## src/rtl/regfile_write_sched.sv

```systemverilog
// Write-port scheduler and long-latency hazard scoreboard for the 32x32 register file.
// Optional `REGSCHED_BYPASS_EN: stall ignores registers being cleared by this cycle's grant.
module regfile_write_sched #(
  parameter int LONG_WAIT_MAX = 7
) (
  input  logic        clk,
  input  logic        rst,
  input  logic        issue_valid,
  input  logic        issue_long,
  input  logic [4:0]  issue_dst,
  input  logic [4:0]  issue_src1,
  input  logic [4:0]  issue_src2,
  output logic        stall,
  input  logic        alu_valid,
  input  logic [4:0]  alu_dst,
  input  logic [31:0] alu_data,
  input  logic        ld_valid,
  input  logic [4:0]  ld_dst,
  input  logic [31:0] ld_data,
  output logic        ld_ready,
  input  logic        md_valid,
  input  logic [4:0]  md_dst,
  input  logic [31:0] md_data,
  output logic        md_ready,
  output logic        reg_write,
  output logic [4:0]  use_reg,
  output logic [31:0] data_in,
  output logic [31:0] busy,
  output logic [2:0]  ld_wait,
  output logic [2:0]  md_wait
);

  localparam logic [2:0] WAIT_MAX = 3'(LONG_WAIT_MAX);

  // last = 1 means load won the most recent shared grant, so MDU is preferred next
  logic        last;
  logic        ld_gnt;
  logic        md_gnt;
  logic [31:0] clr_now;
  logic [31:0] set_now;
  logic [31:0] busy_eff;

  always_comb begin
    ld_gnt = ld_valid && !alu_valid && (!md_valid || !last);
    md_gnt = md_valid && !alu_valid && (!ld_valid || last);
  end

  assign ld_ready = ld_gnt;
  assign md_ready = md_gnt;

  always_comb begin
    clr_now = '0;
    if (ld_gnt)
      clr_now[ld_dst] = 1'b1;
    else if (md_gnt)
      clr_now[md_dst] = 1'b1;
  end

`ifdef REGSCHED_BYPASS_EN
  assign busy_eff = busy & ~clr_now;
`else
  assign busy_eff = busy;
`endif

  always_comb begin
    stall = issue_valid &&
            (busy_eff[issue_src1] || busy_eff[issue_src2] ||
             (issue_long && busy_eff[issue_dst]));
  end

  always_comb begin
    set_now = '0;
    if (issue_valid && issue_long && !stall && (issue_dst != 5'd0))
      set_now[issue_dst] = 1'b1;
  end

  always_ff @(posedge clk or posedge rst) begin
    if (rst) begin
      busy <= '0;
      last <= 1'b0;
    end else begin
      busy <= ((busy & ~clr_now) | set_now) & 32'hFFFF_FFFE;
      if (ld_gnt)
        last <= 1'b1;
      else if (md_gnt)
        last <= 1'b0;
    end
  end

  // a dst-0 grant is consumed but never raises the write enable
  always_ff @(posedge clk or posedge rst) begin
    if (rst) begin
      reg_write <= 1'b0;
      use_reg   <= '0;
      data_in   <= '0;
    end else if (alu_valid) begin
      reg_write <= (alu_dst != 5'd0);
      use_reg   <= alu_dst;
      data_in   <= alu_data;
    end else if (ld_gnt) begin
      reg_write <= (ld_dst != 5'd0);
      use_reg   <= ld_dst;
      data_in   <= ld_data;
    end else if (md_gnt) begin
      reg_write <= (md_dst != 5'd0);
      use_reg   <= md_dst;
      data_in   <= md_data;
    end else begin
      reg_write <= 1'b0;
    end
  end

  always_ff @(posedge clk or posedge rst) begin
    if (rst) begin
      ld_wait <= '0;
      md_wait <= '0;
    end else begin
      if (!ld_valid || ld_gnt)
        ld_wait <= '0;
      else if (ld_wait != WAIT_MAX)
        ld_wait <= ld_wait + 3'd1;

      if (!md_valid || md_gnt)
        md_wait <= '0;
      else if (md_wait != WAIT_MAX)
        md_wait <= md_wait + 3'd1;
    end
  end

endmodule

```

## config.mk

```make
export PLATFORM = asap7
export DESIGN_NAME = regfile_write_sched
export DESIGN_NICKNAME = d
export VERILOG_FILES = /design/src/rtl/regfile_write_sched.sv
export SDC_FILE = /design/constraint.sdc
export NUM_CORES = 1
export LEC_CHECK = 0
export BUFFER_PORTS_ARGS = -buffer_cell BUFx2_ASAP7_75t_R
export CAP_MARGIN = 20
export CORE_UTILIZATION = 25
export CORNER = TC
export CTS_BUF_LIST = BUFx4_ASAP7_75t_R BUFx8_ASAP7_75t_R
export CTS_CLUSTER_SIZE = 16
export DETAILED_ROUTE_END_ITERATION = 10
export GPL_TIMING_DRIVEN = 0
export PLACE_DENSITY = 0.55
export SETUP_SLACK_MARGIN = 50.0
export SYNTH_ARGS = -nofsm -noshare
export SYNTH_HDL_FRONTEND = slang
export SYNTH_SLANG_ARGS = --single-unit
```

## constraint.sdc

```tcl
# times in ps, capacitances in fF
create_clock -name clk -period 350 [get_ports clk]
set_input_delay 17.5 -clock clk [delete_from_list [all_inputs] [get_ports clk]]
set_output_delay 17.5 -clock clk [all_outputs]
set_load 1 [all_outputs]
```

Yosys cells after proc, flatten, opt, wreduce, memory -nomap -nowiden. Cells that the tools add are included.

Output and inout bits: 79. Register bits after elaboration: 76. Logic and storage cells: 83. Input bits: 133.

Add/subtract/negate cells: 2. Order comparisons: 8. Mux-type cells: 30. Reductions and logical operators: 31. Equality and inequality tests: 2. Bitwise operators: 3.

Operator list (count): 32-bit 2-to-1 mux (6); 32-bit AND (1); 32-bit inverter (1); 32-bit OR (1); 5-bit by 6-bit less-than comparator with 1-bit output (second input constant) (5); 5-bit nonzero test (4); 1-bit binary-select mux with 5-bit select (3); 1-bit demux with 5-bit select (3); 5-bit by 1-bit greater-or-equal comparator with 1-bit output (second input constant) (3); 5-bit 2-to-1 mux (3); 1-bit logical AND (12); 3-bit 2-to-1 mux (4); 1-bit 2-to-1 mux (11); 3-bit by 1-bit adder with 3-bit output (second input constant) (2); 1-bit logical OR (6); 3-bit != test (second input constant) (2); 2-bit nonzero test (3); 1-bit zero test (5); 3-bit nonzero test (1).

Logic depth before layout (Yosys ltp). Gate-level depths: netlist of run 1.

Depth after elaboration: 10. Gate-level depth with buffers: 10. Gate-level depth less buffers: 9.

Worst setup path after synthesis of run 1. Ideal clock, no wire load.

Kind: reg-to-reg. Start point: register busy[9]. End point: register busy[18]. Slack: 51.8 ps. Cell stages (with the launch flop): 9. Setup time: 18.9 ps. Buffers on the path: 1. Arrival: 279.4 ps. Period minus slack after synthesis: 298.2 ps. Required time: 331.1 ps. Cell sequence: DFFASRHQNx1 -> NOR2x1 -> AO21x1 -> AO222x2 -> OR4x1 -> NAND2x1 -> OA221x2 -> BUFx6f -> AO22x2.

Longest elaborated chain between the ends: 10. Elaborated cells on any way between the ends: 15. Classes of those cells: 7 x mux; 1 x bitwise; 7 x reduce/logical.

Ends and longest elaborated chain: from (decl) (line 28) `output logic [31:0] busy,`; from (signal assigned) (line 82) `busy <= ((busy & ~clr_now) | set_now) & 32'hFFFF_FFFE;`; 1-bit binary-select mux with 5-bit select, on equally long branches (line 67, 68); 1-bit 2-to-1 mux, on equally long branches (line 67, 68); 1-bit logical OR / 1-bit logical AND (equally long branches) (line 67, 68); 1-bit logical OR * (line 67) `(busy_eff[issue_src1] || busy_eff[issue_src2] ||`; 1-bit logical AND * (line 66) `stall = issue_valid &&`; 1-bit zero test * (line 73) `if (issue_valid && issue_long && !stall && (issue_dst != 5'd0))`; 1-bit logical AND * (2 in a row) (line 73); 32-bit 2-to-1 mux * (line 73); 32-bit OR * (line 82).

Every way passes the cells marked *; elsewhere a longest branch is shown, timed or not. The select of a mux whose other input is x is not followed. A chain may end at the register's enable or synchronous reset.

Final worst setup path of run 1.
Start point: register busy[11]. End point: output port stall.

Longest elaborated chain between the ends: 5. Elaborated cells on any way between the ends: 10. Classes of those cells: 6 x mux; 4 x reduce/logical.

Ends and longest elaborated chain: 1-bit binary-select mux with 5-bit select, on equally long branches (line 67, 68); 1-bit 2-to-1 mux, on equally long branches (line 67, 68); 1-bit logical OR / 1-bit logical AND (equally long branches) (line 67, 68); 1-bit logical OR * (line 67); 1-bit logical AND * (line 66); to (decl) (line 13) `output logic stall,`.

Marks and branches as above.

==> qor.csv, run 1 <==
metric;value;unit
status;finished, violations left;
failed_checks;setup timing;
layout-drive-gt1-share;0.4461;
crit_arrival;367;ps
wire_per_inst;2.262;µm
drv_slew;0;
ys_top_cells_by_area;DFFASRHQNx1, AO21x1, AND2x2, INVx1, NOR2x1;
die_area;439.9;µm²
crit_path_end_kind;output pin;
core;352.1;µm²
start_util;0.2556;
netlist_instances;782;
finalPower;0.9002;mW
syn_to_final_growth;31.80;%
setup_viol;2;
cp_max_fo;4;
grt_pass1_wl;4.236;mm
powerDensity;7589;nW/µm²
leakage;88.03;nW
synth-seq-cells;76;
netlist.area_leader.share;0.3201;
grt_pass1_vias;7688;
worstSkewPairLatency;67;ps
dr.pass1.iters;4;
die_h;20.97;µm
grt_usage;0.07745;
dp_cells;1195;
cts_buffer_depth;2;
synth-main-ff-cell;DFFASRHQNx1;
final_core_util;0.3369;
crit_type;flip-flop to output pin;
design.portCount;212;
drcViolationCount;0;
dpl_cell_area;112.4;µm²
min_period;384.9;ps
path_cells;AND2x2 > AO21x1 > OR5x1 > AND5x1 > AND3x1 > OA221x2 > BUFx6f > NOR2x2 > BUFx3;
final_area;118.6;µm²
instances_no_fill;1261;
cts_tree;done;
ant_nets;0;
yosys.cell_count.top_type;AO21x1;
place_ws;10.53;ps
syn_avg_cell_area;0.1151;µm²
post-route-period-util;1.100;
vias;8281;
rsz0062_at_grt;true;
maxCapViolations;0;
fin_hold_ws;2.951;ps
fin_ws;-34.94;ps
grt_overflow;0;
vdd_ir_drop_max;1.648;mV
worstPathRequired;333;ps
ys_types;35;
cts_sinks;76;
synth_area_leader_cell;DFFASRHQNx1;
grt_max_degree;33;
n_antenna_cell;0;
row_count;69;
hpwl;2.278;mm
numCtsBuffers;9;
ys_warn_count;1;
largest_reg_flops;32;
ys_top_cells_by_count;AO21x1, INVx1, AND2x2;
max-slew-margin-rel;0.7525;
die_x;20.97;µm
seq_area_frac_synth;0.3201;
synthArstFlopShare;1.000;
clk_pin_slew;24;ps
port_buffers;198;
nNetsFinal;1252;
cts-root-buf;BUFx4;
critPathMaxStageDelay;77;ps
drt-total-wl;2.852;mm
gp_congestion;0.5687;
worst_setup_path_start_kind;flip-flop;
timing.setup.tns;-35.38;ps
tightest_slew;79.19;ps
cts-htree-levels;3;
drtIter0Drc;223;
synth_area;90.00;µm²
finClkSkew;5.699;ps
hold_path_class;input port to flip-flop;
critPathSlowestCell;DFFASRHQNx1;
vias_per_cell;6.567;
hold_violations;0;
max_freq;2598;MHz
cells in the final DEF, fill, tap and decap left out, types with 6 or more instances in the layout:
cell	netlist	final
BUFx3	7	18
BUFx6f	8	10
AO21x1	139	139
BUFx4	0	9
AND4x1	13	13
OA211x2	27	27
BUFx2	33	266
AND2x2	114	114
AO21x2	27	27
OR5x1	6	6
AO221x1	26	26
DFFASRHQNx1	76	76
NOR2x1	56	55
AND3x1	29	29
NAND2x1	35	35
TIEHIx1	1	76
OR3x1	10	10
INVx1	134	133
AOI221x1	6	6
area by class of cell:
type	count	area (µm²)
clock buffers	11	1.268
multi-input cells	519	50.67
repair buffers	251	19.44
flip-flops and latches	76	28.81
clock inverters	4	0.2916
well taps	138	4.024
plain buffers	50	4.797
inverters	135	5.963
fillers	1820	233.5
tie cells	77	3.368
per-layer routing:
metal	track usage	up-vias	routed length (µm)	part of all wire
M1	-	3213	-	-
M4	0.05219	83	455	0.16
M2	0.1762	4390	1103	0.39
M6	0	0	0	0
M3	0.1365	595	1203	0.42
M7	0	-	0	0
M5	0.01806	0	89	0.031
cells by family (layout without fill, tap and decap cells):
family,count (synthesis),count (layout),synth area share
DFF,76,76,0.3201
AOI/OAI and AO/OA,247,247,0.2896
other,2,77,0.0009720
buffers and inverters,185,451,0.1166
and+or+nand+nor,272,272,0.2726
worst max-delay path: cells and delay by family (launching register included):
family                 cells  cell delay (ps)
AO/OA/AOI/OAI              2               59
buffers and inverters      2               39
flip-flops                 1               77
AND/OR/NAND/NOR            5              127
power by group:
part,internal (mW),switching [mW]
Sequential,0.269,0.0538
Combinational,0.229,0.183
Clock,0.0697,0.0948
Total,0.568,0.332
final timing paths:
kind                                   from    endpoint  slack [ps]  cells past startpoint
worst min-delay path            alu_data[4]  data_in[4]           3                      4
min in group asynchronous               rst    busy[17]           4                      5
worst max register to register     busy[11]    busy[20]        -0.4                     11
worst max-delay path               busy[11]       stall         -35                      9
max in group asynchronous               rst     busy[4]         282                      6
worst min register to register   ld_wait[1]  ld_wait[1]          73                      2
timing repair:
item,4_1_cts,5_1_grt
hold buffers,19,17
setup buffers,9,4
pin swaps,7,5
endpoints found under the hold margin,36,17
cloned,2,0
endpoints found under the setup margin,32,32
resized for setup,9,3
Power figures use the tool's default switching activity.
==> inputs of run 2 (changes only) <==
--- a/config.mk
+++ b/config.mk
@@ -13,8 +13,10 @@
 export CTS_CLUSTER_SIZE = 16
 export DETAILED_ROUTE_END_ITERATION = 10
 export GPL_TIMING_DRIVEN = 0
+export HOLD_SLACK_MARGIN = 10.0
 export PLACE_DENSITY = 0.55
 export SETUP_SLACK_MARGIN = 50.0
+export SLEW_MARGIN = 20
 export SYNTH_ARGS = -nofsm -noshare
 export SYNTH_HDL_FRONTEND = slang
 export SYNTH_SLANG_ARGS = --single-unit
==> constraint.sdc (replaced) <==
# times in ps, capacitances in fF
create_clock -name clk -period 350 [get_ports clk]
set_input_delay 35 -clock clk [delete_from_list [all_inputs] [get_ports clk]]
set_output_delay 35 -clock clk [all_outputs]
set_load 1 [all_outputs]
==> qor.csv, run 2 (synthesized netlist as in run 1, its figures left out) <==
metric;value;unit
status;finished, violations left;
failed_checks;setup timing;
hold_violations;0;
post-route-period-util;1.147;
final_common_cell;BUFx2;
cts_tree;done;
reg2reg_slack;-3;ps
worst_setup_path_start_kind;flip-flop;
fin_ws;-51.50;ps
drt-total-wl;2.837;mm
seq_power_share;0.360;
max-slew-margin-rel;0.7312;
row_count;69;
switching_share;0.3640;
leakage;85.42;nW
vdd_ir_drop_max;1.577;mV
cp_max_fo;5;
grt_max_degree;33;
n_antenna_cell;0;
finClkSkew;5.298;ps
max_freq;2491;MHz
min_period;401.5;ps
path_cells;NOR2x1 > AO21x1 > AO222x2 > OR4x1 > NAND2x1 > OA221x2 > BUFx6f > NOR2x2 > BUFx3;
start_util;0.2556;
ant_nets;0;
internal_power;0.5728;mW
hold_path_class;input port to flip-flop;
whs_endpoint;last;
layout-drive-gt1-share;0.4308;
tightest_slew;86.03;ps
powerDensity;7751;nW/µm²
vias;8229;
crit_family;compound AO/OA/AOI/OAI gates;
maxCapViolations;0;
cts-root-buf;BUFx4;
die_area;439.9;µm²
dr.pass1.iters;4;
syn_to_final_growth;29.13;%
final_core_util;0.3301;
setup_viol;10;
crit_arrival;367;ps
critPathMaxStageDelay;85;ps
cp_num_buf_inv;2;
port_buffers;198;
reg2reg_from;busy[9];
worstSkewPairLatency;66;ps
dpl_cell_area;112.5;µm²
switching_power;0.3279;mW
critPathSlowestCell;DFFASRHQNx1;
gp_congestion;0.5724;
worstPathRequired;315;ps
drcViolationCount;0;
nNetsFinal;1219;
reg2reg_to;busy[24];
die_x;20.97;µm
cts_buffer_depth;2;
crit_path_end_kind;output pin;
layout_common_cells;BUFx2, AO21x1, INVx1;
clkPwrFrac;0.196;
largest_reg_flops;32;
die_h;20.97;µm
drtIter0Drc;219;
clk_pin_slew;24;ps
timing.setup.tns;-63.03;ps
r2r_cells;10;
seq_area;28.81;µm²
rsz0062_at_grt;true;
numCtsBuffers;9;
fillers;1838;
grt_pass1_wl;4.191;mm
cts-htree-levels;3;
wire_per_inst;2.308;µm
design.portCount;212;
crit_type;flip-flop to output pin;
grt_overflow;0;
grt_usage;0.07688;
combPwrFrac;0.445;
hpwl;2.298;mm
multi_input_area;50.67;µm²
final_area;116.2;µm²
cts_sinks;76;
place_ws;-13.23;ps
min_path_cells;4;
vias_per_cell;6.696;
core;352.1;µm²
grt_pass1_vias;7600;
drv_slew;0;
worstHoldStart;md_valid;
-- run 2: cell count changes in the layout (fill, tap and decap cells not counted) --
cell / delta
BUFx2: -29
BUFx3: -3
BUFx12f: -1
BUFx4: +1
BUFx8: +1
INVx1: -1
-- run 2: final cells by class --
type,count,share of cell area
buffer,50,0.04127
clock buffer,13,0.01330
clock inverter,3,0.002007
inverter,135,0.05144
multi-input combinational,519,0.4360
sequential,76,0.2479
tap,138,0.03463
tie,77,0.02898
timing repair buffer,218,0.1445
-- run 2: tightest hold or removal path: cells and delay by family --
kind,cells,cell delay (ps)
AOI/OAI and AO/OA,1,20
and+or+nand+nor,1,10
buffers and inverters,2,33
-- run 2: what timing repair did --
| action | CTS | global route |
|---|---|---|
| pin swaps | 7 | 0 |
| setup endpoints to repair | 32 | 33 |
| hold buffers | 7 | 0 |
| gates resized for setup | 8 | 1 |
| setup buffers | 9 | 0 |
| endpoints found under the hold margin | 28 | 0 |
| gates cloned | 2 | 0 |
-- run 2: power groups by stage --
stage / Clock [mW] / Combinational [mW] / Sequential, mW
detailed placement: 0 / 0.382 / 0.332
finish: 0.176 / 0.401 / 0.324
global placement: 0 / 0.379 / 0.333
floorplan: 0 / 0.271 / 0.317
CTS: 0.181 / 0.403 / 0.323
global route: 0.189 / 0.423 / 0.327
-- run 2: how the worst max path moves through the flow --
stage / slack [ps] / depth (start not counted) / from / to
final: -52 / 9 / busy[9] / stall
after global routing: -65 / 9 / busy[9] / stall
after CTS: -51 / 9 / busy[11] / stall
after detailed placement: -13 / 10 / issue_dst[0] / stall
after global placement: -16 / 10 / issue_dst[0] / stall
after floorplan: 46 / 8 / busy[11] / stall
-- run 2: layer usage --
metal,vias to the layer above,track usage,wire length [µm]
M1,3148,-,-
M2,4306,0.1709,1049
M3,681,0.1371,1181
M4,92,0.05067,500
M5,2,0.02132,106
M6,0,0,0
M7,-,0,0
-- run 2: metrics by stage --
step	hold WS [ps]	power (mW)	instances
final	18.49	0.9008	1229
after global routing	14.63	0.9386	1229
after CTS	15.66	0.9073	1229
after detailed placement	58.49	0.7143	1195
after global placement	62.09	0.7118	1193
after floorplan	36.63	0.5882	857
==> inputs of run 3 (changes only) <==
--- a/config.mk
+++ b/config.mk
@@ -9,7 +9,6 @@
 export CAP_MARGIN = 20
 export CORE_UTILIZATION = 25
 export CORNER = TC
-export CTS_BUF_LIST = BUFx4_ASAP7_75t_R BUFx8_ASAP7_75t_R
 export CTS_CLUSTER_SIZE = 16
 export DETAILED_ROUTE_END_ITERATION = 10
 export GPL_TIMING_DRIVEN = 0
==> qor.csv, run 3 (synthesized netlist as in run 1, its figures left out) <==
metric;value;unit
dp_cells;1195;
cts_buffer_depth;2;
layout_common_cells;BUFx2, AO21x1, INVx1;
nNetsFinal;1219;
port_buffers;198;
path_cells;NOR2x1 > AO21x1 > AO222x2 > OR4x1 > NAND2x1 > OA221x2 > BUFx6f > NOR2x2 > BUFx3;
vias_per_cell;6.668;
seq_power_share;0.360;
drcViolationCount;0;
critPathSlowestCell;DFFASRHQNx1;
row_count;69;
crit_path_end_kind;output pin;
largest_reg_flops;32;
die_x;20.97;µm
gp_congestion;0.5724;
fillers;1839;
status;finished, violations left;
worst_setup_path_start_kind;flip-flop;
critPathMaxStageDelay;86;ps
min_path_cells;4;
setup_viol;12;
drtIter0Drc;240;
ant_nets;0;
cts-root-buf;BUFx4;
max-slew-margin-rel;0.7312;
combPwrFrac;0.446;
start_util;0.2556;
numCtsBuffers;9;
die_area;439.9;µm²
finClkSkew;4.761;ps
cts_sinks;76;
rsz0062_at_grt;true;
clk_pin_slew;25;ps
final_common_cell;BUFx2;
hold_path_class;input port to flip-flop;
m3WireLength;1.183;mm
switching_power;0.3277;mW
dr.pass1.iters;4;
min_period;402.1;ps
grt_pass1_wl;4.189;mm
vias;8195;
n_antenna_cell;0;
multi_input_area;50.67;µm²
instances_no_fill;1229;
drt-total-wl;2.834;mm
leakage;85.37;nW
design.portCount;212;
vdd_ir_drop_max;1.553;mV
internal_power;0.5706;mW
hold_violations;0;
r2r_cells;10;
worstPathRequired;315;ps
core;352.1;µm²
routed-wl-m4;472;µm
cts_tree;done;
tightest_slew;86.03;ps
grt_max_degree;33;
max_freq;2487;MHz
grt_usage;0.07681;
switching_share;0.3648;
routedLengthm2;1.074;mm
wire_per_inst;2.306;µm
cts-htree-levels;3;
grt_overflow;0;
cp_max_fo;5;
crit_type;flip-flop to output pin;
hpwl;2.298;mm
drv_slew;0;
seq_area;28.81;µm²
grt_pass1_vias;7598;
fin_ws;-52.09;ps
die_h;20.97;µm
place_ws;-13.23;ps
powerDensity;7732;nW/µm²
post-route-period-util;1.149;
failed_checks;setup timing;
crit_arrival;367;ps
worstSkewPairLatency;66;ps
clkPwrFrac;0.193;
syn_to_final_growth;29.09;%
layout-drive-gt1-share;0.4308;
maxCapViolations;0;
[run 3: changes by cell type in the layout (fill, tap and decap cells not counted)]
cell   previous run  this run
BUFx2           237       238
BUFx4            10         9
[run 3: final timing paths]
path / startpoint / endpoint / slack, ps
max in group asynchronous: rst / md_wait[0] / 256
worst max-delay path: busy[9] / stall / -52
worst max register to register: busy[9] / busy[24] / -3
worst min register to register: ld_wait[1] / ld_wait[1] / 73
min in group asynchronous: rst / data_in[30] / 19
worst min-delay path: md_valid / last / 18
[run 3: power groups by stage]
| stage | sequential (mW) | clock (mW) | combinational [mW] |
|---|---|---|---|
| 6_report | 0.324 | 0.174 | 0.401 |
| 5_1_grt | 0.327 | 0.186 | 0.423 |
| 4_1_cts | 0.323 | 0.179 | 0.403 |
| 3_5_place_dp | 0.332 | 0 | 0.382 |
| 3_3_place_gp | 0.333 | 0 | 0.379 |
| 2_1_floorplan | 0.317 | 0 | 0.271 |
[run 3: worst max-delay path, delay by kind of cell (launching register included)]
family          cells  cell delay [ps]
compound gates      3               93
buf+inv             2               38
flops               1               86
simple gates        4               82
[run 3: routing by layer]
layer / vias to the layer above / part of all wire / GRT usage
M7: - / 0 / 0
M5: 2 / 0.037 / 0.02104
M1: 3148 / - / -
M3: 617 / 0.42 / 0.1372
M6: 0 / 0 / 0
M2: 4340 / 0.38 / 0.1708
M4: 88 / 0.17 / 0.05067
[run 3: stage by stage]
step	power, mW	area (µm²)	TNS (ps)	utilization	hold slack [ps]
final	0.8984	116.2	-69.55	0.3300	18.39
after global routing	0.9361	116.2	-194.3	0.3300	15.04
after CTS	0.9052	116.2	-50.67	0.3299	15.74
after detailed placement	0.7143	112.5	-13.23	0.3194	58.49
after global placement	0.7118	111.8	-16.45	0.3175	62.09
after floorplan	0.5882	93.34	0	-	36.63
[run 3: layout make-up]
class	count	share of cell area
Tap cell	138	0.03463
Multi-Input combinational cell	519	0.4361
Tie cell	77	0.02899
Inverter	135	0.05145
Timing Repair Buffer	218	0.1446
Clock inverter	3	0.002008
Clock buffer	13	0.01305
Sequential cell	76	0.2480
Buffer	50	0.04128
[run 3: timing repair]
item	CTS	global route
endpoints found under the setup margin	32	33
gates resized for setup	8	1
setup buffers	9	0
endpoints found under the hold margin	28	0
hold buffers	7	0
pin swaps	7	0
cloned	2	0
